--- config.mk ---
export PLATFORM = ihp-sg13g2
export DESIGN_NAME = reset_sequencer_flat
export DESIGN_NICKNAME = d
export VERILOG_FILES = /design/src/rtl/reset_sequencer_if.sv /design/src/rtl/reset_sequencer.sv /design/src/flat_wrapper.sv
export SDC_FILE = /design/constraint.sdc
export NUM_CORES = 1
export LEC_CHECK = 0
export BUFFER_PORTS_ARGS = -buffer_cell sg13g2_buf_2
export CORE_ASPECT_RATIO = 0.6
export CORE_MARGIN = 30
export CORE_UTILIZATION = 44
export CTS_CLUSTER_SIZE = 5
export DETAILED_ROUTE_END_ITERATION = 6
export PLACE_DENSITY_LB_ADDON = 0.08
export SLEW_MARGIN = 20
export SYNTH_ARGS = -nofsm -noshare
export SYNTH_HDL_FRONTEND = slang
export SYNTH_SLANG_ARGS = --single-unit
--- constraint.sdc ---
create_clock -name clock -period 4.18 [get_ports clock]
set_clock_uncertainty 0.05 [all_clocks]
set_input_delay 0.209 -clock clock [delete_from_list [all_inputs] [get_ports clock]]
set_output_delay 0.209 -clock clock [all_outputs]
set_load 0.01 [all_outputs]
--- src/rtl/reset_sequencer_if.sv ---
// Board-side reset sources and the clean core reset, bundled between the board glue
// (master) and the reset sequencer (slave).
interface reset_sequencer_if;
  logic       key_n;
  logic       plug_resn;
  logic       pll_locked;
  logic       core_res;
  logic [1:0] res_cause;
  logic       key_pressed;

  modport master (
    output key_n,
    output plug_resn,
    output pll_locked,
    input  core_res,
    input  res_cause,
    input  key_pressed
  );

  modport slave (
    input  key_n,
    input  plug_resn,
    input  pll_locked,
    output core_res,
    output res_cause,
    output key_pressed
  );
endinterface

--- src/rtl/reset_sequencer.sv ---
// Reset front-end for the Propeller core: synchronises the board reset sources,
// debounces the button, and stretches the result into one clean core reset.
module reset_sequencer #(
  parameter int SYNC_STAGES     = 2,
  parameter int DEBOUNCE_CYCLES = 8000000,
  parameter int PULSE_CYCLES    = 8000000
) (
  input  logic              clock,
  input  logic              res,
  reset_sequencer_if.slave  bus
);

  localparam int DW = $clog2(DEBOUNCE_CYCLES + 1);
  localparam int SW = $clog2(PULSE_CYCLES + 1);
  localparam logic [DW-1:0] DEB_LAST     = DW'(DEBOUNCE_CYCLES - 1);
  localparam logic [SW-1:0] STRETCH_LAST = SW'(PULSE_CYCLES - 1);

  typedef enum logic [1:0] {
    HOLD    = 2'd0,
    STRETCH = 2'd1,
    RUN     = 2'd2
  } state_t;

  localparam logic [1:0] CAUSE_NONE = 2'd0;
  localparam logic [1:0] CAUSE_KEY  = 2'd1;
  localparam logic [1:0] CAUSE_PLUG = 2'd2;
  localparam logic [1:0] CAUSE_LOCK = 2'd3;

  logic [SYNC_STAGES-1:0] key_sync;
  logic [SYNC_STAGES-1:0] plug_sync;
  logic [SYNC_STAGES-1:0] lock_sync;
  logic                   key_s;
  logic                   plug_s;
  logic                   lock_s;

  logic [DW-1:0] deb_cnt;
  logic          key_pressed;
  logic          key_differs;

  state_t        state;
  logic [SW-1:0] stretch_cnt;
  logic          core_res;
  logic [1:0]    res_cause;
  logic          src;

  // Synchronisers reset to the idle level of each pin so a block reset never
  // looks like a fresh reset request from the board.
  always_ff @(posedge clock) begin
    if (res) begin
      key_sync  <= '1;
      plug_sync <= '1;
      lock_sync <= '0;
    end else begin
      key_sync  <= {key_sync[SYNC_STAGES-2:0],  bus.key_n};
      plug_sync <= {plug_sync[SYNC_STAGES-2:0], bus.plug_resn};
      lock_sync <= {lock_sync[SYNC_STAGES-2:0], bus.pll_locked};
    end
  end

  assign key_s  = key_sync[SYNC_STAGES-1];
  assign plug_s = plug_sync[SYNC_STAGES-1];
  assign lock_s = lock_sync[SYNC_STAGES-1];

  // key_s is active-low, so the button disagrees with the debounced state
  // exactly when the two levels are equal.
  assign key_differs = (key_s == key_pressed);

  always_ff @(posedge clock) begin
    if (res) begin
      deb_cnt     <= '0;
      key_pressed <= 1'b0;
    end else if (!key_differs) begin
      deb_cnt <= '0;
    end else if (deb_cnt == DEB_LAST) begin
      deb_cnt     <= '0;
      key_pressed <= ~key_pressed;
    end else begin
      deb_cnt <= deb_cnt + 1'b1;
    end
  end

  assign src = key_pressed | ~plug_s | ~lock_s;

  // The cause is latched only when a running core gets knocked back into reset;
  // re-triggers while already in reset keep the original cause.
  always_ff @(posedge clock) begin
    if (res) begin
      state       <= HOLD;
      stretch_cnt <= '0;
      core_res    <= 1'b1;
      res_cause   <= CAUSE_NONE;
    end else begin
      unique case (state)
        HOLD: begin
          stretch_cnt <= '0;
          core_res    <= 1'b1;
          if (!src) begin
            state <= STRETCH;
          end
        end
        STRETCH: begin
          if (src) begin
            state       <= HOLD;
            stretch_cnt <= '0;
            core_res    <= 1'b1;
          end else if (stretch_cnt == STRETCH_LAST) begin
            state       <= RUN;
            stretch_cnt <= '0;
            core_res    <= 1'b0;
          end else begin
            stretch_cnt <= stretch_cnt + 1'b1;
            core_res    <= 1'b1;
          end
        end
        RUN: begin
          stretch_cnt <= '0;
          if (src) begin
            state    <= HOLD;
            core_res <= 1'b1;
            if (!lock_s) begin
              res_cause <= CAUSE_LOCK;
            end else if (!plug_s) begin
              res_cause <= CAUSE_PLUG;
            end else begin
              res_cause <= CAUSE_KEY;
            end
          end else begin
            core_res <= 1'b0;
          end
        end
        default: begin
          state       <= HOLD;
          stretch_cnt <= '0;
          core_res    <= 1'b1;
        end
      endcase
    end
  end

  assign bus.core_res    = core_res;
  assign bus.res_cause   = res_cause;
  assign bus.key_pressed = key_pressed;

endmodule

--- src/flat_wrapper.sv ---
// flat-port wrapper written by rule: the top's interface ports become plain ports
module reset_sequencer_flat 
#(
  parameter int SYNC_STAGES     = 2,
  parameter int DEBOUNCE_CYCLES = 8000000,
  parameter int PULSE_CYCLES    = 8000000
)
  (clock, res, bus_key_n, bus_plug_resn, bus_pll_locked, bus_core_res, bus_res_cause, bus_key_pressed);
  reset_sequencer_if bus_i ();
  input  logic clock;
  input  logic res;
  input wire logic [$bits(bus_i.key_n)-1:0] bus_key_n;
  input wire logic [$bits(bus_i.plug_resn)-1:0] bus_plug_resn;
  input wire logic [$bits(bus_i.pll_locked)-1:0] bus_pll_locked;
  output wire logic [$bits(bus_i.core_res)-1:0] bus_core_res;
  output wire logic [$bits(bus_i.res_cause)-1:0] bus_res_cause;
  output wire logic [$bits(bus_i.key_pressed)-1:0] bus_key_pressed;
  assign bus_i.key_n = bus_key_n;
  assign bus_i.plug_resn = bus_plug_resn;
  assign bus_i.pll_locked = bus_pll_locked;
  assign bus_core_res = bus_i.core_res;
  assign bus_res_cause = bus_i.res_cause;
  assign bus_key_pressed = bus_i.key_pressed;
  reset_sequencer #(.SYNC_STAGES(SYNC_STAGES), .DEBOUNCE_CYCLES(DEBOUNCE_CYCLES), .PULSE_CYCLES(PULSE_CYCLES)) u_core (.clock(clock), .res(res), .bus(bus_i));
endmodule
======== Word-level counts from Yosys, hierarchy flattened ========
Cells that the tools add are included.
storage, ports and cells
  bits in registers ....................... 58
  input bits .............................. 5
  output and inout bits ................... 4
  logic and storage cells ................. 43
operators by class
  $add $sub $neg .......................... 2
  eq/ne operators ......................... 8
  multiplexer cells ....................... 11
  bitwise gates (word level) .............. 7
  reduce and logical (&&, ||, !) cells .... 6
operators with widths
  operator                                       count
  adder 23 x 1 -> 23 bit, second input constant  2
  == test 23 bit, second input constant          2
  2-to-1 mux 2 bit                               6
  one-hot mux 2 bit (3 select lines)             1
  inverter 1 bit                                 5
  AND reduction 2 bit                            2
  OR reduction 4 bit                             1
  2-to-1 mux 1 bit                               3
  != test 3 x 1 -> 1 bit, second input constant  1
  AND reduction 3 bit                            1
  OR reduction 3 bit                             1
  == test 2 x 1 -> 1 bit, second input constant  1
  == test 2 bit, second input constant           1
  zero test 2 bit                                1
  != test 2 x 1 -> 1 bit, second input constant  1
  != test 2 bit, second input constant           1
  bitwise OR 1 bit                               2
  one-hot mux 1 bit (2 select lines)             1
  == test 1 bit                                  1

======== Longest topological paths before layout ========
Gate-level depths: netlist of run 1.
  depth after elaboration ................. 5
  depth in mapped cells ................... 7
  gate-level depth less buffers ........... 4

======== Least setup slack after synthesis of run 1 ========
OpenSTA, ideal clock, no wires.
  kind .................................... flip-flop to flip-flop
  from .................................... reg u_core.deb_cnt[0]
  to ...................................... reg u_core.deb_cnt[17]
  library setup time ...................... 138 ps
  data arrival time ....................... 1,133 ps
  required time ........................... 3,992 ps
  path slack .............................. 2,859 ps
  stages on the path, launching flop included .. 7
  clock period less this slack ............ 1,321 ps
  cells stage by stage .................... dfrbpq_1 nand4_1 or4_1 buf_4 buf_8 or3_1 a221oi_1
on the way
  word-level cells in the longest chain between the ends .. 2
ends and longest elaborated chain
  element                                                                         RTL line               source
  from (decl)                                                                     reset_sequencer.sv:36  logic [DW-1:0] deb_cnt;
  from (signal assigned)                                                          reset_sequencer.sv:78  deb_cnt <= deb_cnt + 1'b1;
  parallel branches: the longest is 2 deep, another holds adder 23 x 1 -> 23 bit  --
Several ways; the timed one is not identified.
A chain may end at the register's enable or synchronous reset.

======== Worst setup path after layout of run 1 ========
  from .................................... reg u_core.deb_cnt[0]
  to ...................................... reg u_core.deb_cnt[3]
Same word-level chain as after synthesis.

==> results_tabular.tex, run 1 <==
\begin{tabular}{lr}
\hline
Metric & Value \\
\hline
\multicolumn{2}{l}{\textbf{Final layout}} \\
Proportion of layout cells with a drive suffix above 1 & 0.0779 \\
Growth of design area from synthesis to finish & 21.7\% \\
Filler cells & 633 \\
Final standard cell area without fillers & 0.00674 mm\^{}2 \\
Commonest non-fill, non-tap cells in the layout & sg13g2\_dfrbpq\_1, sg13g2\_tiehi, sg13g2\_nor3\_1, sg13g2\_a221oi\_1 \\
Count of nets after finishing & 399 \\
Antenna diode count & 0 \\
\multicolumn{2}{l}{\textbf{Clock tree}} \\
Post\_cts resized & 0 \\
Clock network latency to the later pin of the worst-skew pair & 0.29 ns \\
Cts-stage hold buffer count & 0 \\
Number of sinks on the clock net & 58 \\
TritonCTS clock tree & built \\
Cell chosen for the clock root & sg13g2\_buf\_8 \\
Number of buffers added by the clock tree synthesis step & 17 \\
Total setup buffers inserted after CTS & 0 \\
Number of H-tree levels & 4 \\
Worst-path clk slew & 0.03 ns \\
CTS Buffer Depth & 2 \\
\multicolumn{2}{l}{\textbf{Die}} \\
Initial Utilization & 0.461 \\
Placeable core region & 0.0120 mm\^{}2 \\
Area of the die & 0.0301 mm\^{}2 \\
Y dimension of the die & 147 um \\
Horiz. Die Dim & 205 um \\
Well-Tap Cells & 0 \\
Cell row count & 22 \\
Number of I/O pins & 9 \\
\multicolumn{2}{l}{\textbf{Drt}} \\
Ratio of routed vias to standard cells & 5.98 \\
Number of vias after detailed routing & 2380 \\
Antenna Nets Post-Route & 0 \\
DRC Markers & 0 \\
DR iter-0 viols & 131 \\
Wire length after detailed routing & 8900 um \\
Number of iterations in the first detailed-routing pass & 4 \\
Routed wire per std cell & 22.4 um \\
\multicolumn{2}{l}{\textbf{Critical path}} \\
Endpoint kind of the worst setup timing path & register \\
Element type at the critical path start & register \\
Critical-path cell list & nand4\_1, nor3\_1, and3\_1, buf\_1, nor3\_1 \\
Kind of cell adding the most delay to the critical path & simple AND/OR/NAND/NOR gates \\
CP Data Required Time & 4.29 ns \\
Slowest cell delay on critical path & 0.47 ns \\
CP dominant cell by count & sg13g2\_nor3\_1 \\
Maximum fanout encountered on the critical timing path & 8 \\
Arrival time at the worst endpoint & 1.82 ns \\
WP buf/inv & 1 \\
Crit Path Category & reg2reg \\
Standard cell with the maximum stage delay on the critical path & sg13g2\_nor3\_1 \\
\multicolumn{2}{l}{\textbf{Placed design}} \\
Sum of net half-perimeters after detailed placement & 6620 um \\
Total placed instance area & 0.00596 mm\^{}2 \\
Placer Congestion & 0.481 \\
Count of buffers from port buffering & 8 \\
Post-Place Setup Slack & 2.48 ns \\
\multicolumn{2}{l}{\textbf{Logic synthesis}} \\
Share of synthesized area occupied by flip-flops and latches & 0.513 \\
Dominant cells by area after synthesis & sg13g2\_dfrbpq\_1, sg13g2\_a221oi\_1, sg13g2\_xnor2\_1 \\
Number of distinct library cell variants in the gate-level netlist after synthesis & 32 \\
Largest area contributor in the netlist & sg13g2\_dfrbpq\_1 \\
Gate count after technology mapping & 314 \\
Post-synth top area share & 0.513 \\
Prevailing post-synth register cell & sg13g2\_dfrbpq\_1 \\
Synthesized area per cell & 17.6 um\^{}2 \\
Summed instance area of the synthesized netlist & 0.00554 mm\^{}2 \\
Number of warnings reported in the yosys synthesis log & 1 \\
Post-synthesis register bit count & 58 \\
\multicolumn{2}{l}{\textbf{Timing}} \\
Pins over their fanout limit & 1 \\
Transition at the pin with the smallest max-transition slack & 0.462 ns \\
Post-route fraction of the period consumed by the critical path & 0.409 \\
Number of endpoints failing setup at the final stage & 0 \\
Crit path setup slack, layout & 2.47 ns \\
Final critical path time including I/O delays and setup & 1.71 ns \\
Upper clock frequency limit & 585 MHz \\
Total Negative Setup Slacks & 0 ns \\
Worst rel slew slack & 0.816 \\
RSZ-0062 raised after global routing & false \\
Max-slew violation total from the final report & 0 \\
Hold violation count in the final report & 0 \\
\multicolumn{2}{l}{\textbf{Worst hold path}} \\
Path class of the lowest-slack min-delay path & in2reg \\
\multicolumn{2}{l}{\textbf{Power}} \\
Static leakage power & 369 nW \\
Worst IR Drop VDD & 4.48 mV \\
Power Density & 230 mW/mm\^{}2 \\
\multicolumn{2}{l}{\textbf{Run}} \\
Maxcap violations & 0 \\
\multicolumn{2}{l}{\textbf{Global route}} \\
Pin count of the biggest net entering global routing & 17 \\
Number of global-route vias before repair & 2541 \\
Global Route Usage Sum & 0.0415 \\
GRT overflow & 0 \\
First-pass GRT wire length & 14500 um \\
Antenna violations before repair & 0 \\
\multicolumn{2}{l}{\textbf{Outcome}} \\
Run status & finished with violations \\
Failing checks & fanout limit \\
\hline
\end{tabular}
cells by family after synthesis:
| family | count (synthesis) | share of synthesized area |
|---|---|---|
| xor gates and xnor gates | 27 | 0.0708 |
| AOI/OAI and AO/OA | 42 | 0.0897 |
| buffers and inverters | 32 | 0.0449 |
| other | 1 | 0.00131 |
| DFF | 58 | 0.513 |
| and+or+nand+nor | 154 | 0.280 |
worst reg2reg max path, stage by stage (launching register included):
cell and delay, ns:
sg13g2_dfrbpq_1 0.23, sg13g2_nand4_1 0.35, sg13g2_nor3_1 0.47, sg13g2_and3_1 0.22, sg13g2_buf_1 0.17, sg13g2_nor3_1 0.08
Yosys cell counts (2+ instances only):
library cell / instances
sg13g2_or3_1: 10
sg13g2_nor2_1: 12
sg13g2_nor2b_1: 3
sg13g2_a21oi_1: 3
sg13g2_and2_1: 9
sg13g2_nand2b_1: 5
sg13g2_and3_1: 6
sg13g2_buf_2: 4
sg13g2_nand3b_1: 2
sg13g2_nand2_1: 15
sg13g2_xor2_1: 9
sg13g2_o21ai_1: 16
sg13g2_a21o_1: 3
sg13g2_and4_1: 8
sg13g2_nand4_1: 17
sg13g2_nor3_1: 27
sg13g2_nand3_1: 14
sg13g2_a221oi_1: 19
sg13g2_buf_1: 13
sg13g2_inv_1: 12
sg13g2_or3_2: 4
sg13g2_or2_1: 6
sg13g2_nor4_1: 13
sg13g2_dfrbpq_1: 58
sg13g2_xnor2_1: 18
sg13g2_buf_4: 2
metrics by stage:
stage          utilization  hold slack, ns  cells  total power, mW
4_1_cts              0.561         0.00541    398             1.56
2_1_floorplan            -           0.196    371            0.766
3_3_place_gp         0.496           0.198    375            0.769
6_report             0.561          0.0240    398             1.55
3_5_place_dp         0.496           0.199    375            0.769
5_1_grt              0.561         0.00547    398             1.59
where the power goes:
part | total, mW | switching, mW | internal, mW
clock network | 0.789 | 0.213 | 0.575
registers | 0.751 | 0.00101 | 0.750
logic | 0.0120 | 0.00904 | 0.00296
state kept, by name, summed over array words and instances, names as in the netlist:
signal and count:
u_core.bus.core_res 1, u_core.bus.res_cause 2, u_core.key_sync 2, u_core.lock_sync 2, u_core.bus.key_pressed 1, u_core.stretch_cnt 23
u_core.plug_sync 2, u_core.state 2, u_core.deb_cnt 23
cell type report:
| class | count | area (um^2) | area share |
|---|---|---|---|
| inverter | 12 | 65.3 | 0.00969 |
| clock buffer | 17 | 749 | 0.111 |
| timing repair buffer | 24 | 189 | 0.0280 |
| clock inverter | 6 | 32.7 | 0.00485 |
| tie | 58 | 421 | 0.0624 |
| sequential | 58 | 2840 | 0.422 |
| multi-input combinational | 223 | 2440 | 0.362 |
layer usage:
metal	GRT usage	wire (um)	vias to the layer above
Metal5	0	0	-
Metal2	0.0794	3940	1049
Metal1	-	-	1303
Metal3	0.0852	4880	28
Metal4	0.000292	83	0
path summary, 6_finish.rpt:
path / slack [ns] / start / cells after the start / end
setup / recovery: 2.47 / u_core.deb_cnt[0]$_SDFF_PP0_ / 5 / u_core.deb_cnt[3]$_SDFF_PP0_
hold / removal: 0.02 / bus_pll_locked / 2 / u_core.lock_sync[0]$_SDFF_PP0_
setup reg to reg: 2.47 / u_core.deb_cnt[0]$_SDFF_PP0_ / 5 / u_core.deb_cnt[3]$_SDFF_PP0_
hold reg to reg: 0.21 / u_core.lock_sync[0]$_SDFF_PP0_ / 1 / u_core.lock_sync[1]$_SDFF_PP0_
No activity file was read; power rests on OpenSTA's default activity.
==> run 2: changes to the inputs <==
clock period = 1.55 ns   (was 4.18 ns; I/O delays follow)
==> results_tabular.tex, run 2 (same netlist as run 1, synthesis figures left out) <==
\begin{tabular}{lr}
\hline
Metric & Value \\
\hline
\multicolumn{2}{l}{\textbf{Critical path}} \\
Element type at the critical path start & register \\
CP Data Required Time & 1.66 ns (-2.63 ns) \\
Endpoint kind of the worst setup timing path & register \\
Crit Path Category & reg2reg \\
Count of cells along the worst register-to-register path & 5 (unchanged) \\
Maximum fanout encountered on the critical timing path & 7 (-1) \\
Arrival time at the worst endpoint & 1.51 ns (-0.31 ns) \\
\multicolumn{2}{l}{\textbf{Die}} \\
Number of I/O pins & 9 (unchanged) \\
Area of the die & 0.0301 mm\^{}2 (unchanged) \\
Initial Utilization & 0.461 (unchanged) \\
Y dimension of the die & 147 um (unchanged) \\
Horiz. Die Dim & 205 um (unchanged) \\
Placeable core region & 0.0120 mm\^{}2 (unchanged) \\
Cell row count & 22 (unchanged) \\
Well-Tap Cells & 0 (unchanged) \\
\multicolumn{2}{l}{\textbf{Final layout}} \\
Commonest non-fill, non-tap cells in the layout & sg13g2\_dfrbpq\_1, sg13g2\_tiehi, sg13g2\_nor3\_1, sg13g2\_buf\_1, sg13g2\_a221oi\_1 \\
Registers with the highest flip-flop counts & u\_core.deb\_cnt (23), u\_core.stretch\_cnt (23) \\
Final core utilization & 0.576 (+0.0154) \\
Area occupied by multi-input gates & 0.00244 mm\^{}2 (unchanged) \\
Proportion of layout cells with a drive suffix above 1 & 0.0821 (+0.00424) \\
Sequential standard cell area & 0.00284 mm\^{}2 (unchanged) \\
Filler cells & 642 (+1.4\%) \\
Antenna diode count & 0 (unchanged) \\
Growth of design area from synthesis to finish & 25.0\% \\
Count of nets after finishing & 415 (+4.0\%) \\
\multicolumn{2}{l}{\textbf{Timing}} \\
Pins over their fanout limit & 1 (unchanged) \\
Upper clock frequency limit & 715 MHz (+22\%) \\
Max-slew violation total from the final report & 0 (unchanged) \\
Worst rel slew slack & 0.835 (+0.0199) \\
Crit path setup slack, layout & 0.151 ns (-2.32 ns) \\
RSZ-0062 raised after global routing & false \\
Number of endpoints failing setup at the final stage & 0 (unchanged) \\
Final critical path time including I/O delays and setup & 1.40 ns (-0.310 ns) \\
Hold violation count in the final report & 0 (unchanged) \\
Total Negative Setup Slacks & 0 ns (unchanged) \\
Post-route fraction of the period consumed by the critical path & 0.902 (+0.494) \\
Transition at the pin with the smallest max-transition slack & 0.412 ns (-0.0499 ns) \\
\multicolumn{2}{l}{\textbf{Placed design}} \\
Placer Congestion & 0.481 (+0.12\%) \\
Count of buffers from port buffering & 8 (unchanged) \\
Sum of net half-perimeters after detailed placement & 6680 um (+0.84\%) \\
Post-Place Setup Slack & 0.147 ns (-2.34 ns) \\
\multicolumn{2}{l}{\textbf{Clock tree}} \\
Post\_cts resized & 0 (unchanged) \\
TritonCTS clock tree & built \\
CTS Buffer Depth & 2 (unchanged) \\
Number of buffers added by the clock tree synthesis step & 17 (unchanged) \\
Clock network latency to the later pin of the worst-skew pair & 0.29 ns (about the same) \\
Cell chosen for the clock root & sg13g2\_buf\_8 \\
Worst-path clk slew & 0.03 ns (about the same) \\
Cts-stage hold buffer count & 7 (+7) \\
Total setup buffers inserted after CTS & 0 (unchanged) \\
Number of sinks on the clock net & 58 (unchanged) \\
Number of H-tree levels & 4 (unchanged) \\
\multicolumn{2}{l}{\textbf{Global route}} \\
GRT overflow & 0 (unchanged) \\
Number of global-route vias before repair & 2635 (+3.7\%) \\
Pin count of the biggest net entering global routing & 17 (unchanged) \\
First-pass GRT wire length & 15100 um (+4.0\%) \\
Global Route Usage Sum & 0.0434 (+0.00186) \\
Antenna violations before repair & 0 (unchanged) \\
\multicolumn{2}{l}{\textbf{Drt}} \\
Metal2 wire length & 3970 um (+0.76\%) \\
DRC Markers & 0 (unchanged) \\
Routed wire per std cell & 22.1 um (-1.4\%) \\
Ratio of routed vias to standard cells & 5.98 (about the same) \\
DR iter-0 viols & 136 (+3.8\%) \\
Antenna Nets Post-Route & 0 (unchanged) \\
Metal4 wire length & 153 um (+84\%) \\
Max layer used & Metal4 \\
Total Metal3 wirelength after detailed routing & 5010 um (+2.7\%) \\
Wire length after detailed routing & 9140 um (+2.6\%) \\
Number of iterations in the first detailed-routing pass & 4 (unchanged) \\
Number of vias after detailed routing & 2474 (+3.9\%) \\
\multicolumn{2}{l}{\textbf{Power}} \\
Static leakage power & 353 nW (-4.2\%) \\
Power Density & 604 mW/mm\^{}2 (+160\%) \\
Post-layout total power & 4.18 mW (+170\%) \\
Worst IR Drop VDD & 14.1 mV (+210\%) \\
\multicolumn{2}{l}{\textbf{Worst hold path}} \\
Path class of the lowest-slack min-delay path & reg2reg \\
Cells on Worst Hold Path & 1 (-1) \\
\multicolumn{2}{l}{\textbf{Outcome}} \\
Run status & finished with violations \\
Failing checks & fanout limit \\
\multicolumn{2}{l}{\textbf{Run}} \\
Maxcap violations & 0 (unchanged) \\
\hline
\end{tabular}
[run 2: cell types whose count changed in the layout (fill, tap and decap cells not counted)]
cell                  delta
sg13g2_dlygate4sd3_1     +7
sg13g2_buf_2             +3
sg13g2_buf_1             +6
[run 2: worst max-delay path, cell delays in order (launching register included)]
cell and delay, ns:
sg13g2_dfrbpq_1 0.23, sg13g2_nand4_1 0.22, sg13g2_nor3_1 0.29, sg13g2_and3_1 0.29
sg13g2_buf_1 0.13, sg13g2_nor3_1 0.05
[run 2: power by group]
part | internal, mW | total (mW) | switching (mW)
registers | 2.02 | 2.03 | 0.00281
clock network | 1.55 | 2.12 | 0.565
logic | 0.0174 | 0.0432 | 0.0258
total | 3.59 | 4.18 | 0.593
[run 2: stage by stage]
step | std cells | hold slack, ns | area [um^2]
after global placement | 384 | 0.184 | 6030
after global routing | 414 | 0.214 | 6930
final | 414 | 0.207 | 6930
after CTS | 414 | 0.208 | 6930
after floorplan | 371 | 0.118 | 5950
after detailed placement | 384 | 0.186 | 6030
[run 2: area by class of cell]
cell class / count / area share
Multi-Input combinational cell: 223 / 0.353
Sequential cell: 58 / 0.410
Clock buffer: 17 / 0.108
Clock inverter: 6 / 0.00472
Timing Repair Buffer: 40 / 0.0540
Inverter: 12 / 0.00943
Tie cell: 58 / 0.0608
[run 2: worst paths after layout]
path                                                        to  slack, ns                            from
worst min register to register  u_core.lock_sync[1]$_SDFF_PP0_       0.21  u_core.lock_sync[0]$_SDFF_PP0_
worst max register to register    u_core.deb_cnt[2]$_SDFF_PP0_       0.15    u_core.deb_cnt[0]$_SDFF_PP0_
worst max-delay path              u_core.deb_cnt[2]$_SDFF_PP0_       0.15    u_core.deb_cnt[0]$_SDFF_PP0_
worst min-delay path            u_core.lock_sync[1]$_SDFF_PP0_       0.21  u_core.lock_sync[0]$_SDFF_PP0_
[run 2: per-layer routing]
layer / GRT usage / vias up
Metal1: - / 1337
Metal2: 0.0845 / 1093
Metal3: 0.0881 / 44
Metal4: 0 / 0
Metal5: 0 / -
